<file path="config.mk">
export PLATFORM = asap7
export DESIGN_NAME = fp_div_mant_seq_flat
export DESIGN_NICKNAME = d
export VERILOG_FILES = /design/src/rtl/fp_div_mant_seq_if.sv /design/src/rtl/fp_div_mant_seq.sv /design/src/flat_wrapper.sv
export SDC_FILE = /design/constraint.sdc
export NUM_CORES = 1
export LEC_CHECK = 0
export ABC_AREA = 1
export BUFFER_PORTS_ARGS = -buffer_cell BUFx2_ASAP7_75t_R
export CAP_MARGIN = 20
export CELL_PAD_IN_SITES_DETAIL_PLACEMENT = 0
export CELL_PAD_IN_SITES_GLOBAL_PLACEMENT = 1
export CORE_MARGIN = 1.2
export CORE_UTILIZATION = 40
export CORNER = BC
export CTS_BUF_LIST = BUFx16f_ASAP7_75t_R
export CTS_CLUSTER_DIAMETER = 20
export CTS_CLUSTER_SIZE = 16
export DETAILED_ROUTE_END_ITERATION = 16
export PLACE_DENSITY = 0.8
export SKIP_CTS_REPAIR_TIMING = 1
export SLEW_MARGIN = 10
export SYNTH_ARGS = -nofsm -noshare
export SYNTH_HDL_FRONTEND = slang
export SYNTH_SLANG_ARGS = --single-unit
</file>
<file path="constraint.sdc">
# times in ps, capacitances in fF
create_clock -name aclk -period 833 [get_ports aclk]
set_clock_uncertainty 20 [all_clocks]
set_input_delay 41.65 -clock aclk [delete_from_list [all_inputs] [get_ports aclk]]
set_output_delay 41.65 -clock aclk [all_outputs]
set_load 1 [all_outputs]
</file>
<file path="src/rtl/fp_div_mant_seq_if.sv">
`default_nettype none
// ============================================================================
// Module   : fp_div_mant_seq_if
// Brief    : Operand/result handshake bundle for the fpDiv mantissa divider.
// Revision : 1.0
// ============================================================================
interface fp_div_mant_seq_if #(
    parameter int MANT_W = 24,
    parameter int QUOT_W = 27,
    parameter int TAG_W  = 10
);
    logic              in_valid;
    logic              in_ready;
    logic [MANT_W-1:0] mant_a;
    logic [MANT_W-1:0] mant_b;
    logic [TAG_W-1:0]  in_tag;
    logic              out_valid;
    logic              out_ready;
    logic [QUOT_W-1:0] quot;
    logic              sticky;
    logic              dbz;
    logic [TAG_W-1:0]  out_tag;

    modport master (
        output in_valid, mant_a, mant_b, in_tag, out_ready,
        input  in_ready, out_valid, quot, sticky, dbz, out_tag
    );

    modport slave (
        input  in_valid, mant_a, mant_b, in_tag, out_ready,
        output in_ready, out_valid, quot, sticky, dbz, out_tag
    );
endinterface
`default_nettype wire

</file>
<file path="src/rtl/fp_div_mant_seq.sv">
`default_nettype none
// ============================================================================
// Module   : fp_div_mant_seq
// Brief    : Radix-2 restoring significand divider, one quotient bit per clock.
// Revision : 1.0
// ============================================================================
module fp_div_mant_seq #(
    parameter int MANT_W = 24,
    parameter int QUOT_W = 27,
    parameter int TAG_W  = 10
) (
    input  wire logic          aclk,
    input  wire logic          aresetn,
    fp_div_mant_seq_if.slave   bus
);
    localparam int REM_W = MANT_W + 2;
    localparam int CNT_W = $clog2(QUOT_W);
    localparam logic [CNT_W-1:0] C_CNT_LAST = CNT_W'(QUOT_W - 1);

    typedef enum logic [1:0] {
        ST_IDLE = 2'd0,
        ST_DIV  = 2'd1,
        ST_DONE = 2'd2
    } state_t;

    state_t             state_q, state_d;
    logic [REM_W-1:0]   rem_q, rem_d;
    logic [MANT_W-1:0]  div_q, div_d;
    logic [QUOT_W-1:0]  quot_q, quot_d;
    logic [CNT_W-1:0]   cnt_q, cnt_d;
    logic               sticky_q, sticky_d;
    logic               dbz_q, dbz_d;
    logic [TAG_W-1:0]   tag_q, tag_d;

    logic [REM_W-1:0]   w_div_ext;
    logic               w_ge;
    logic [REM_W-1:0]   w_rem_new;

    // Restoring step: subtract only when the partial remainder covers the divisor.
    assign w_div_ext = {{(REM_W-MANT_W){1'b0}}, div_q};
    assign w_ge      = (rem_q >= w_div_ext);
    assign w_rem_new = w_ge ? (rem_q - w_div_ext) : rem_q;

    always_ff @(posedge aclk or negedge aresetn) begin
        if (!aresetn) begin
            state_q  <= ST_IDLE;
            rem_q    <= '0;
            div_q    <= '0;
            quot_q   <= '0;
            cnt_q    <= '0;
            sticky_q <= 1'b0;
            dbz_q    <= 1'b0;
            tag_q    <= '0;
        end else begin
            state_q  <= state_d;
            rem_q    <= rem_d;
            div_q    <= div_d;
            quot_q   <= quot_d;
            cnt_q    <= cnt_d;
            sticky_q <= sticky_d;
            dbz_q    <= dbz_d;
            tag_q    <= tag_d;
        end
    end

    always_comb begin
        state_d  = state_q;
        rem_d    = rem_q;
        div_d    = div_q;
        quot_d   = quot_q;
        cnt_d    = cnt_q;
        sticky_d = sticky_q;
        dbz_d    = dbz_q;
        tag_d    = tag_q;

        case (state_q)
            ST_IDLE: begin
                if (bus.in_valid) begin
                    div_d    = bus.mant_b;
                    tag_d    = bus.in_tag;
                    rem_d    = {{(REM_W-MANT_W){1'b0}}, bus.mant_a};
                    cnt_d    = C_CNT_LAST;
                    sticky_d = 1'b0;
                    if (bus.mant_b == '0) begin
                        quot_d  = '1;
                        dbz_d   = 1'b1;
                        state_d = ST_DONE;
                    end else begin
                        quot_d  = '0;
                        dbz_d   = 1'b0;
                        state_d = ST_DIV;
                    end
                end
            end
            ST_DIV: begin
                quot_d[cnt_q] = w_ge;
                if (cnt_q == '0) begin
                    rem_d    = w_rem_new;
                    sticky_d = (w_rem_new != '0);
                    state_d  = ST_DONE;
                end else begin
                    rem_d = {w_rem_new[REM_W-2:0], 1'b0};
                    cnt_d = cnt_q - 1'b1;
                end
            end
            ST_DONE: begin
                if (bus.out_ready) begin
                    state_d = ST_IDLE;
                end
            end
            default: begin
                state_d = ST_IDLE;
            end
        endcase
    end

    assign bus.in_ready  = (state_q == ST_IDLE);
    assign bus.out_valid = (state_q == ST_DONE);
    assign bus.quot      = quot_q;
    assign bus.sticky    = sticky_q;
    assign bus.dbz       = dbz_q;
    assign bus.out_tag   = tag_q;

endmodule
`default_nettype wire

</file>
<file path="src/flat_wrapper.sv">
// flat-port wrapper written by rule: the top's interface ports become plain ports
module fp_div_mant_seq_flat 
#(
    parameter int MANT_W = 24,
    parameter int QUOT_W = 27,
    parameter int TAG_W  = 10
)
  (aclk, aresetn, bus_in_valid, bus_mant_a, bus_mant_b, bus_in_tag, bus_out_ready, bus_in_ready, bus_out_valid, bus_quot, bus_sticky, bus_dbz, bus_out_tag);
  fp_div_mant_seq_if #(.MANT_W(MANT_W), .QUOT_W(QUOT_W), .TAG_W(TAG_W)) bus_i ();
  input  wire logic aclk;
  input  wire logic aresetn;
  input wire logic [$bits(bus_i.in_valid)-1:0] bus_in_valid;
  input wire logic [$bits(bus_i.mant_a)-1:0] bus_mant_a;
  input wire logic [$bits(bus_i.mant_b)-1:0] bus_mant_b;
  input wire logic [$bits(bus_i.in_tag)-1:0] bus_in_tag;
  input wire logic [$bits(bus_i.out_ready)-1:0] bus_out_ready;
  output wire logic [$bits(bus_i.in_ready)-1:0] bus_in_ready;
  output wire logic [$bits(bus_i.out_valid)-1:0] bus_out_valid;
  output wire logic [$bits(bus_i.quot)-1:0] bus_quot;
  output wire logic [$bits(bus_i.sticky)-1:0] bus_sticky;
  output wire logic [$bits(bus_i.dbz)-1:0] bus_dbz;
  output wire logic [$bits(bus_i.out_tag)-1:0] bus_out_tag;
  assign bus_i.in_valid = bus_in_valid;
  assign bus_i.mant_a = bus_mant_a;
  assign bus_i.mant_b = bus_mant_b;
  assign bus_i.in_tag = bus_in_tag;
  assign bus_i.out_ready = bus_out_ready;
  assign bus_in_ready = bus_i.in_ready;
  assign bus_out_valid = bus_i.out_valid;
  assign bus_quot = bus_i.quot;
  assign bus_sticky = bus_i.sticky;
  assign bus_dbz = bus_i.dbz;
  assign bus_out_tag = bus_i.out_tag;
  fp_div_mant_seq #(.MANT_W(MANT_W), .QUOT_W(QUOT_W), .TAG_W(TAG_W)) u_core (.aclk(aclk), .aresetn(aresetn), .bus(bus_i));
endmodule
</file>
== After elaboration in Yosys (flattened, before gate mapping) ==
Cells that the tools add are included.

* Input port bits: 62
* Register bits: 96
* Output and inout port bits: 41

* Reduce and logical (&&, ||, !) cells: 11
* Magnitude comparators: 3
* Multiplexer cells: 22
* Add/sub/neg operators: 2
* Eq/ne operators: 6

{| class="wikitable"
|+ Operators by type and width
! kind !! count
|-
| $mux 26 || 3
|-
| $mux 27 || 2
|-
| $pmux 27 s2 || 1
|-
| $pmux 26 s2 || 1
|-
| $bwmux 27 || 1
|-
| $ge 26x24->1 || 1
|-
| $reduce_bool 26->1 || 1
|-
| $sub 26x24->26 || 1
|-
| $logic_not 24->1 || 1
|-
| $mux 5 || 2
|-
| $pmux 5 s2 || 1
|-
| $reduce_and 3->1 || 3
|-
| $mux 2 || 4
|-
| $lt 5x6->1 const B || 1
|-
| $ne 2x2->1 const B || 3
|-
| $pmux 2 s3 || 1
|-
| $demux 1 s5 || 1
|-
| $ge 5x1->1 const B || 1
|-
| $logic_not 5->1 || 1
|-
| $sub 5x1->5 const B || 1
|-
| $mux 1 || 4
|-
| $reduce_and 2->1 || 2
|-
| $eq 2x1->1 const B || 1
|-
| $eq 2x2->1 const B || 1
|-
| 5 further kinds || 5
|}

== Longest topological paths before layout ==
Gate-level depths: netlist of run 1.

* Word-level depth: 6
* Mapped depth: 18

== Least setup slack after synthesis of run 1 ==
Ideal clock, no wire load.

* Path type: register to register
* From: register u_core.rem_q[0]
* To: register u_core.sticky_q (netlist: u_core.bus.sticky)
* Buffers on the path: 1
* Cell stages (with the launch flop): 19
* Arrival: 312.1 ps
* Slack: 485.9 ps
* Setup time: 14.9 ps
* Period minus slack after synthesis: 347.1 ps
* Cell sequence: DFFASRHQNx1 INVx1 NOR2x1 FAx1 INVx1 NOR3x1 OAI21x1 OAI21x1 NAND2x2 NAND2x2 INVx2 BUFx6f OAI21x1 NOR2x1 NAND2x1 NOR3x1 NAND2x1 OAI21x1 NAND2x1

* Word-level cells in the longest chain between the ends: 5

{| class="wikitable"
|+ Ends and longest elaborated chain
! item !! RTL line !! RTL
|-
| start: declaration || fp_div_mant_seq.sv:27 || <nowiki>logic [REM_W-1:0] rem_q, rem_d;</nowiki>
|-
| start signal: assignment || fp_div_mant_seq.sv:56 || <nowiki>rem_q <= rem_d;</nowiki>
|-
| $sub 26x24->26 / $ge 26x24->1 (equally long branches) || fp_div_mant_seq.sv:42, fp_div_mant_seq.sv:41 ||
|-
| $mux 26 * || fp_div_mant_seq.sv:42 || <nowiki>assign w_rem_new = w_ge ? (rem_q - w_div_ext) : rem_q;</nowiki>
|-
| $reduce_bool 26->1 * || fp_div_mant_seq.sv:99 || <nowiki>sticky_d = (w_rem_new != '0);</nowiki>
|-
| $mux 1 * || fp_div_mant_seq.sv:97 || <nowiki>if (cnt_q == '0) begin</nowiki>
|-
| $pmux 1 s2 * || fp_div_mant_seq.sv:76 || <nowiki>case (state_q)</nowiki>
|-
| end signal: assignment || fp_div_mant_seq.sv:60 || <nowiki>sticky_q <= sticky_d;</nowiki>
|-
| end: declaration || fp_div_mant_seq.sv:31 || <nowiki>logic sticky_q, sticky_d;</nowiki>
|}

Mark *: on every way between the ends. The rest lies on a longest branch, timed or not. The select of a mux whose other input is x is not followed.
A chain may end at the register's enable or synchronous reset.

== Final worst setup path of run 1 ==
Same ends and word-level chain as after synthesis.

==> reports/qor.yml, run 1 <==
timing:
  hold_viol: 0
  layout_min_cycle_time_ps: 506
  final.period_utilization_pct: 60.8
  tightest_slew_ps: 190
  slew_headroom_pct: 40.5
  setup_tns_ps: 0
  finalSetupViolCount: 0
  fmax_mhz: 1970
  slew_violations: 0
  rsz0062_at_grt: "false"
clock_tree:
  cts.htree.levels: 3
  cts_sinks: 96
  path_clk_slew_ps: 11
  clock_latency_ps: 42
  clock_path_buffers: 2
  cts_tree: "built"
  cts_buffers: 9
  clock-root-buffer: "BUFx16f"
die:
  coreArea_um2: 277
  io_pins: 103
  die_x_um: 19.2
  rows: 61
  start_util_pct: 41.0
  dieArea_um2: 370
  die_y_um: 19.2
logic_synthesis:
  syn_area_um2: 113
  ys_seq_elements: 96
  synthTopCellsByArea: "DFFASRHQNx1, NOR2x1, NAND2x1"
  yosys.cell_types.count: 36
  syn_avg_cell_area_um2: 0.126
  yosysTopAreaCellShare_pct: 32.1
  yosys_warnings: 1
  yosysTopAreaCell: "DFFASRHQNx1"
  syn_inst: 900
  seq_area_frac_synth_pct: 32.1
final_layout:
  nFillCells: 1489
  area_growth_pct: 16.9
  multi_input_area_um2: 67.9
  nNetsFinal: 1168
  final_common_cell: "NOR2x1"
  insertedDiodeCount: 0
  drive_gt1_share_pct: 25.8
  layout_common_cells: "NOR2x1, BUFx2, INVx1"
  fin_cells: 1232
  seqCellArea_um2: 36.4
place:
  portBuffers: 102
  hpwl_um: 1980
  place_congestion: 0.565
  dp.cells: 1180
detailed_routing:
  viasPerCell: 6.96
  vias: 8573
  first_pass_iters: 4
  remaining_drc_errors: 0
  drt_iter0_markers: 206
  routed_wl_um: 2620
  wl_per_cell_um: 2.13
  ant_nets: 0
global_routing:
  grt_overflow: 0
  grt_use_total_pct: 8.54
  grt_pass1_wl_um: 4040
  grt_pass1_vias: 7666
  grt_max_degree: 54
run_status:
  status: "complete, no violations"
critical_path:
  worstSetupEndpointType: "register"
  slowest_delay_ps: 88
  crit_arrival_ps: 510
  start_kind: "register"
  critPathKind: "register to register"
  cpMostUsedCell: "OAI21x1"
  crit_chain: "INVx1 > NOR2x1 > FAx1 > INVx1 > NOR3x1 > OAI21x1 > OAI21x1 > NAND2x2 > NAND2x2 > INVx2 > OAI21x1 > NOR2x1 > NAND2x1 > NOR3x1 > NAND2x1 > OAI21x1 > NAND2x1"
  required_ps: 837
  crit_fanout: 48
  slowest_stage: "NAND2x2"
  rr_worst_depth: 17
worst_hold_path:
  hp-class: "input pin to register"
  min_path_cells: 2
job:
  drv_cap: 0
through the flow:
stage | worst slack [ps] | instance area [µm²] | util (%) | hold slack, ps
after floorplan | 486 | 118 | - | 4.75
after global placement | 337 | 125 | 45.3 | 28.5
after detailed placement | 332 | 126 | 45.4 | 29.0
after CTS | 328 | 130 | 47.0 | -10.5
after global routing | 309 | 133 | 48.0 | 2.12
final | 327 | 133 | 48.0 | 1.40
final cells by class:
cell class,count,share of cell area (%)
multi-input cells,632,51.2
tie cells,96,3.16
clock inverters,7,1.24
inverters,129,4.29
well taps,122,2.68
repair buffers,141,7.87
clock buffers,9,2.18
flip-flops and latches,96,27.4
per-layer routing:
metal | wire, µm | track usage (%) | vias to the layer above
M1 | - | - | 3272
M2 | 1080 | 20.8 | 4778
M3 | 1250 | 16.7 | 441
M4 | 215 | 2.06 | 82
M5 | 83 | 2.31 | 0
M6 | 0 | 0 | 0
M7 | 0 | 0 | -
Yosys cell counts:
master and count:
NOR2x2 5, INVx2 3, INVx1 126, OA211x2 1
AOI221x1 1, AND2x2 45, AOI22x1 6, DFFASRHQNx1 96
OR2x2 1, NOR2x1 139, TIEHIx1 1, BUFx6f 5
OR4x1 7, OR5x1 1, AOI211x1 3, XOR2x2 36
OAI21x1 37, AO32x1 17, NAND2x2 5, XOR2x1 1
OA21x2 4, OAI22x1 1, OR3x1 1, NAND3x1 19
AOI21x1 47, XNOR2x2 11, AO21x1 86, NOR3x1 3
AO221x1 28, FAx1 1, BUFx3 4, AO22x1 4
NAND2x1 90, BUFx2 33, OA22x2 17, AND3x1 15
flip-flops by register name (all words and copies together), names as in the netlist:
name	cells
u_core.bus.dbz	1
u_core.bus.out_tag	10
u_core.bus.quot	27
u_core.bus.sticky	1
u_core.cnt_q	5
u_core.div_q	24
u_core.rem_q	26
u_core.state_q	2
kinds of logic (layout without fill, tap and decap cells):
| group | Yosys count | count (layout) | share of synthesized area [%] |
|---|---|---|---|
| simple gates | 331 | 331 | 27.6 |
| compound gates | 252 | 252 | 25.3 |
| buf+inv | 171 | 286 | 8.08 |
| flops | 96 | 96 | 32.1 |
| xor+xnor | 48 | 48 | 6.80 |
| fa+ha+maj | 1 | 1 | 0.180 |
| other cells | 1 | 96 | 0.0386 |
worst paths after layout:
path	endpoint	slack, ps	from
setup / recovery	u_core.bus.sticky$_DFFE_PN0P_	327	u_core.rem_q[0]$_DFFE_PN0P_
hold / removal	u_core.div_q[23]$_DFFE_PN0P_	1	bus_mant_b[23]
setup reg to reg	u_core.bus.sticky$_DFFE_PN0P_	327	u_core.rem_q[0]$_DFFE_PN0P_
hold reg to reg	u_core.rem_q[18]$_DFFE_PN0P_	29	u_core.rem_q[18]$_DFFE_PN0P_
max in group asynchronous	u_core.bus.quot[10]$_DFFE_PN0P_	667	aresetn
min in group asynchronous	u_core.div_q[4]$_DFFE_PN0P_	14	aresetn
worst max-delay path, delay by kind of cell, from the launching register on:
| kind | cells | cell delay [ps] |
|---|---|---|
| and+or+nand+nor | 9 | 221 |
| adders and majority gates | 1 | 26 |
| buffers and inverters | 3 | 94 |
| DFF | 1 | 49 |
| AOI/OAI and AO/OA | 4 | 71 |
Power of run 1 is not shown: default switching activity piles up to over one toggle a cycle in this logic, so the estimate is an artifact.
==> inputs of run 2 (changes only) <==
--- a/config.mk
+++ b/config.mk
@@ -17,7 +17,7 @@
 export CTS_CLUSTER_DIAMETER = 20
 export CTS_CLUSTER_SIZE = 16
 export DETAILED_ROUTE_END_ITERATION = 16
-export PLACE_DENSITY = 0.8
+export PLACE_DENSITY = 0.83
 export SKIP_CTS_REPAIR_TIMING = 1
 export SLEW_MARGIN = 10
 export SYNTH_ARGS = -nofsm -noshare
==> constraint.sdc (replaced) <==
# times in ps, capacitances in fF
create_clock -name aclk -period 440 [get_ports aclk]
set_clock_uncertainty 20 [all_clocks]
set_input_delay 22 -clock aclk [delete_from_list [all_inputs] [get_ports aclk]]
set_output_delay 22 -clock aclk [all_outputs]
set_load 1 [all_outputs]
==> reports/qor.yml, run 2 (same netlist as run 1, synthesis figures left out) <==
die:
  dieArea_um2: 370  # unchanged
  io_pins: 103  # unchanged
  die_y_um: 19.2  # unchanged
  coreArea_um2: 277  # unchanged
  start_util_pct: 41.0  # unchanged
  rows: 61  # unchanged
  die_x_um: 19.2  # unchanged
global_routing:
  grt_overflow: 0  # unchanged
  grt_max_degree: 51  # -5.6%
  grt_pass1_wl_um: 3950  # -2.1%
  grt_pass1_vias: 7521  # -1.9%
  grt_use_total_pct: 8.39  # -0.15 points
detailed_routing:
  remaining_drc_errors: 0  # unchanged
  ant_nets: 0  # unchanged
  first_pass_iters: 4  # unchanged
  wl_per_cell_um: 2.00  # -6.1%
  vias: 8924  # +4.1%
  viasPerCell: 6.72  # -3.4%
  routed_wl_um: 2650  # +1.1%
  drt_iter0_markers: 202  # -1.9%
final_layout:
  layout_common_cells: "BUFx2, NOR2x1, INVx1"
  insertedDiodeCount: 0  # unchanged
  seqCellArea_um2: 36.4  # unchanged
  multi_input_area_um2: 67.9  # unchanged
  area_growth_pct: 22.9
  nNetsFinal: 1263  # +8.1%
  final_common_cell: "BUFx2"
  drive_gt1_share_pct: 31.6  # +5.9 points
  largest_reg_flops: 27  # unchanged
  nFillCells: 1507  # +1.2%
critical_path:
  crit_fanout: 16  # -67%
  rr_worst_depth: 17  # unchanged
  critPathKind: "register to register"
  worstSetupEndpointType: "register"
  r2r_slack_ps: 39  # -287 ps
  required_ps: 444  # -393 ps
  crit_arrival_ps: 405  # -105 ps
  r2r-start: "u_core.rem_q[0]$_DFFE_PN0P_"
  worstReg2RegEnd: "u_core.bus.sticky$_DFFE_PN0P_"
  start_kind: "register"
place:
  portBuffers: 102  # unchanged
  hpwl_um: 1950  # -1.3%
  place_congestion: 0.579  # +2.5%
timing:
  setup_tns_ps: 0  # unchanged
  fmax_mhz: 2490  # +26%
  final.period_utilization_pct: 91.1  # +30 points
  slew_headroom_pct: 44.4  # +3.9 points
  tightest_slew_ps: 178  # -12.4 ps
  finalSetupViolCount: 0  # unchanged
  rsz0062_at_grt: "false"
  slew_violations: 0  # unchanged
  layout_min_cycle_time_ps: 401  # -106 ps
  hold_viol: 0  # unchanged
worst_hold_path:
  min_path_cells: 4  # +2
  holdPathEnd: "u_core.rem_q[9]$_DFFE_PN0P_"
  hp-class: "input pin to register"
  holdCritStartpoint: "bus_mant_a[9]"
clock_tree:
  clock-root-buffer: "BUFx16f"
  cts_sinks: 96  # unchanged
  cts_buffers: 9  # unchanged
  path_clk_slew_ps: 14  # +2 ps
  clock_path_buffers: 2  # unchanged
  clock_latency_ps: 42  # about the same
  cts.htree.levels: 3  # unchanged
  cts_tree: "built"
job:
  drv_cap: 0  # unchanged
run_status:
  status: "complete, no violations"
-- run 2: cell count changes in the layout (fill, tap and decap cells not counted), sizes merged --
cell / change
INV: +1
CKINVDC: -1
BUF: +95
-- run 2: worst max-delay path by stage --
stage,from,endpoint,slack [ps],depth (start not counted)
floorplan,u_core.rem_q[0]$_DFFE_PN0P_,u_core.bus.sticky$_DFFE_PN0P_,93,18
detailed placement,u_core.rem_q[0]$_DFFE_PN0P_,u_core.bus.sticky$_DFFE_PN0P_,47,17
CTS,u_core.rem_q[0]$_DFFE_PN0P_,u_core.bus.sticky$_DFFE_PN0P_,43,17
global placement,u_core.rem_q[0]$_DFFE_PN0P_,u_core.bus.sticky$_DFFE_PN0P_,54,17
global route,u_core.rem_q[0]$_DFFE_PN0P_,u_core.bus.sticky$_DFFE_PN0P_,26,17
finish,u_core.rem_q[0]$_DFFE_PN0P_,u_core.bus.sticky$_DFFE_PN0P_,39,17
-- run 2: area by class of cell --
class / instances / area share (%)
Clock buffer: 9 / 2.07
Tap cell: 122 / 2.55
Timing Repair Buffer: 236 / 12.5
Sequential cell: 96 / 26.1
Multi-Input combinational cell: 632 / 48.7
Clock inverter: 7 / 0.962
Tie cell: 96 / 3.01
Inverter: 129 / 4.08
-- run 2: per-stage QoR --
step | std cells | setup WS (ps) | hold slack (ps) | utilization [%] | area [µm²]
global route | 1327 | 26.0 | -0.213 | 50.4 | 139
detailed placement | 1188 | 47.3 | 17.0 | 45.6 | 126
floorplan | 995 | 92.9 | -14.9 | - | 118
global placement | 1188 | 54.0 | 16.8 | 45.6 | 126
finish | 1327 | 39.0 | 0.102 | 50.4 | 139
CTS | 1204 | 43.0 | -31.7 | 47.2 | 130
-- run 2: metal layers --
metal | vias up | track usage, % | wire (µm)
M1 | 3463 | - | -
M2 | 4889 | 20.6 | 1070
M3 | 482 | 16.3 | 1280
M4 | 88 | 1.95 | 208
M5 | 2 | 2.23 | 86
M6 | 0 | 0 | 0
M7 | - | 0 | 0
-- run 2: worst max-delay path, cell delays in order (launching register included) --
cell         delay, ps
DFFASRHQNx1         49
INVx1               19
NOR2x1              17
FAx1                26
INVx1               21
NOR3x1              14
OAI21x1             12
OAI21x1             20
NAND2x2             12
NAND2x2             35
INVx2               38
OAI21x1             25
NOR2x1              15
NAND2x1             11
NOR2x1              11
NAND3x1             12
OAI21x1              8
NAND2x1              9
Power of run 2 is left out for the same reason.
==> inputs of run 3 (changes only) <==
--- a/config.mk
+++ b/config.mk
@@ -8,8 +8,6 @@
 export ABC_AREA = 1
 export BUFFER_PORTS_ARGS = -buffer_cell BUFx2_ASAP7_75t_R
 export CAP_MARGIN = 20
-export CELL_PAD_IN_SITES_DETAIL_PLACEMENT = 0
-export CELL_PAD_IN_SITES_GLOBAL_PLACEMENT = 1
 export CORE_MARGIN = 1.2
 export CORE_UTILIZATION = 40
 export CORNER = BC
@@ -17,7 +15,7 @@
 export CTS_CLUSTER_DIAMETER = 20
 export CTS_CLUSTER_SIZE = 16
 export DETAILED_ROUTE_END_ITERATION = 16
-export PLACE_DENSITY = 0.83
+export PLACE_DENSITY = 0.7
 export SKIP_CTS_REPAIR_TIMING = 1
 export SLEW_MARGIN = 10
 export SYNTH_ARGS = -nofsm -noshare
==> reports/qor.yml, run 3 (same netlist as run 1, synthesis figures left out) <==
global_routing:
  grt_pass1_vias: 7660  # +1.8%
  grt_overflow: 0  # unchanged
  grt_pass1_wl_um: 3920  # -0.94%
  grt_max_degree: 57  # +12%
  grt_use_total_pct: 8.26  # -0.13 points
clock_tree:
  cts.htree.levels: 3  # unchanged
  cts_sinks: 96  # unchanged
  cts_tree: "built"
  path_clk_slew_ps: 15  # about the same
  clock_path_buffers: 2  # unchanged
  clock-root-buffer: "BUFx16f"
  clock_latency_ps: 40  # -2 ps
  cts_buffers: 9  # unchanged
critical_path:
  cp-startpoint: "u_core.rem_q[0]$_DFFE_PN0P_"
  worstSetupEndpointType: "register"
  crit_chain: "INVx1 > NOR2x1 > FAx1 > INVx1 > NOR3x1 > OAI21x1 > OAI21x1 > NAND2x2 > NAND2x2 > INVx2 > OAI21x1 > NOR2x1 > NAND2x1 > NOR2x1 > NAND3x1 > OAI21x1 > NAND2x1"
  start_kind: "register"
  slowest_delay_ps: 49  # about the same
  critPathKind: "register to register"
  required_ps: 443  # about the same
  slowest_stage: "DFFASRHQNx1"
  cp-endpoint: "u_core.bus.sticky$_DFFE_PN0P_"
  r2r-start: "u_core.rem_q[0]$_DFFE_PN0P_"
  crit_arrival_ps: 412  # +7 ps
  rr_worst_depth: 17  # unchanged
  worstReg2RegEnd: "u_core.bus.sticky$_DFFE_PN0P_"
  crit_fanout: 17  # +1
  cpMostUsedCell: "OAI21x1"
  r2r_slack_ps: 31  # -8 ps
job:
  drv_cap: 0  # unchanged
die:
  coreArea_um2: 277  # unchanged
  die_x_um: 19.2  # unchanged
  rows: 61  # unchanged
  dieArea_um2: 370  # unchanged
  io_pins: 103  # unchanged
  die_y_um: 19.2  # unchanged
  start_util_pct: 41.0  # unchanged
timing:
  hold_viol: 3  # +3
  finalSetupViolCount: 0  # unchanged
  setup_tns_ps: 0  # unchanged
  slew_violations: 0  # unchanged
  rsz0062_at_grt: "false"
  tightest_slew_ps: 212  # +33.7 ps
  final.period_utilization_pct: 93.0  # +1.9 points
  fmax_mhz: 2440  # -2.0%
  hold_slack_ps: -1.39  # -1.49 ps
  slew_headroom_pct: 33.8  # -11 points
  layout_min_cycle_time_ps: 409  # +8.18 ps
final_layout:
  final_common_cell: "BUFx2"
  insertedDiodeCount: 0  # unchanged
  largest_reg_flops: 27  # unchanged
  area_growth_pct: 22.1
  seqCellArea_um2: 36.4  # unchanged
  nFillCells: 1454  # -3.5%
  nNetsFinal: 1258  # -0.40%
  multi_input_area_um2: 67.9  # unchanged
  drive_gt1_share_pct: 31.3  # -0.28 points
  layout_common_cells: "BUFx2, NOR2x1, INVx1"
worst_hold_path:
  hp-class: "input pin to async pin"
detailed_routing:
  ant_nets: 0  # unchanged
  first_pass_iters: 4  # unchanged
  drt_iter0_markers: 193  # -4.5%
  wl_per_cell_um: 1.98  # -1.1%
  vias: 9034  # +1.2%
  routed_wl_um: 2610  # -1.5%
  viasPerCell: 6.83  # +1.6%
  remaining_drc_errors: 0  # unchanged
place:
  portBuffers: 102  # unchanged
  place_congestion: 0.578  # -0.24%
  hpwl_um: 1910  # -2.0%
run_status:
  violations: "negative hold slack"
  status: "finished, violations left"
run 3: through the flow:
stage / hold slack [ps] / setup WS (ps) / cell area (µm²) / cells / utilization, %
6_report: -1.39 / 30.9 / 139 / 1322 / 50.1
5_1_grt: -0.0218 / 16.9 / 139 / 1322 / 50.1
4_1_cts: -28.0 / 41.1 / 130 / 1203 / 47.0
3_5_place_dp: 17.0 / 45.5 / 126 / 1187 / 45.6
3_3_place_gp: 16.9 / 49.4 / 126 / 1187 / 45.6
2_1_floorplan: -14.9 / 92.9 / 118 / 995 / -
run 3: area by class of cell:
class | instances | share of cell area (%)
clock buffers | 9 | 2.08
clock inverters | 7 | 0.621
inverters | 129 | 4.10
multi-input cells | 632 | 49.0
flip-flops and latches | 96 | 26.3
well taps | 122 | 2.57
tie cells | 96 | 3.03
repair buffers | 231 | 12.3
run 3: worst max-delay path: cells and delay by family (launching register included):
family	cells	cell delay (ps)
and+or+nand+nor	9	140
buffers and inverters	3	78
AOI/OAI and AO/OA	4	68
DFF	1	49
adders and majority gates	1	26
run 3: worst min-delay path by stage:
stage | startpoint | endpoint | slack, ps | cells after the start
floorplan | aresetn | u_core.bus.dbz$_DFFE_PN0P_ | -15 | 0
detailed placement | bus_in_tag[7] | u_core.bus.out_tag[7]$_DFFE_PN0P_ | 17 | 2
CTS | bus_in_tag[7] | u_core.bus.out_tag[7]$_DFFE_PN0P_ | -28 | 2
global route | bus_out_ready | u_core.state_q[1]$_DFFE_PN0P_ | -0.02 | 5
finish | aresetn | u_core.div_q[7]$_DFFE_PN0P_ | -1 | 1
global placement | bus_in_tag[7] | u_core.bus.out_tag[7]$_DFFE_PN0P_ | 17 | 2
run 3: per-layer routing:
metal / vias to the layer above / track usage (%) / wire length, µm
M1: 3452 / - / -
M2: 4982 / 20.8 / 1040
M3: 532 / 15.9 / 1260
M4: 68 / 1.94 / 242
M5: 0 / 1.82 / 68
M6: 0 / 0 / 0
M7: - / 0 / 0
Power of run 3 is left out for the same reason.
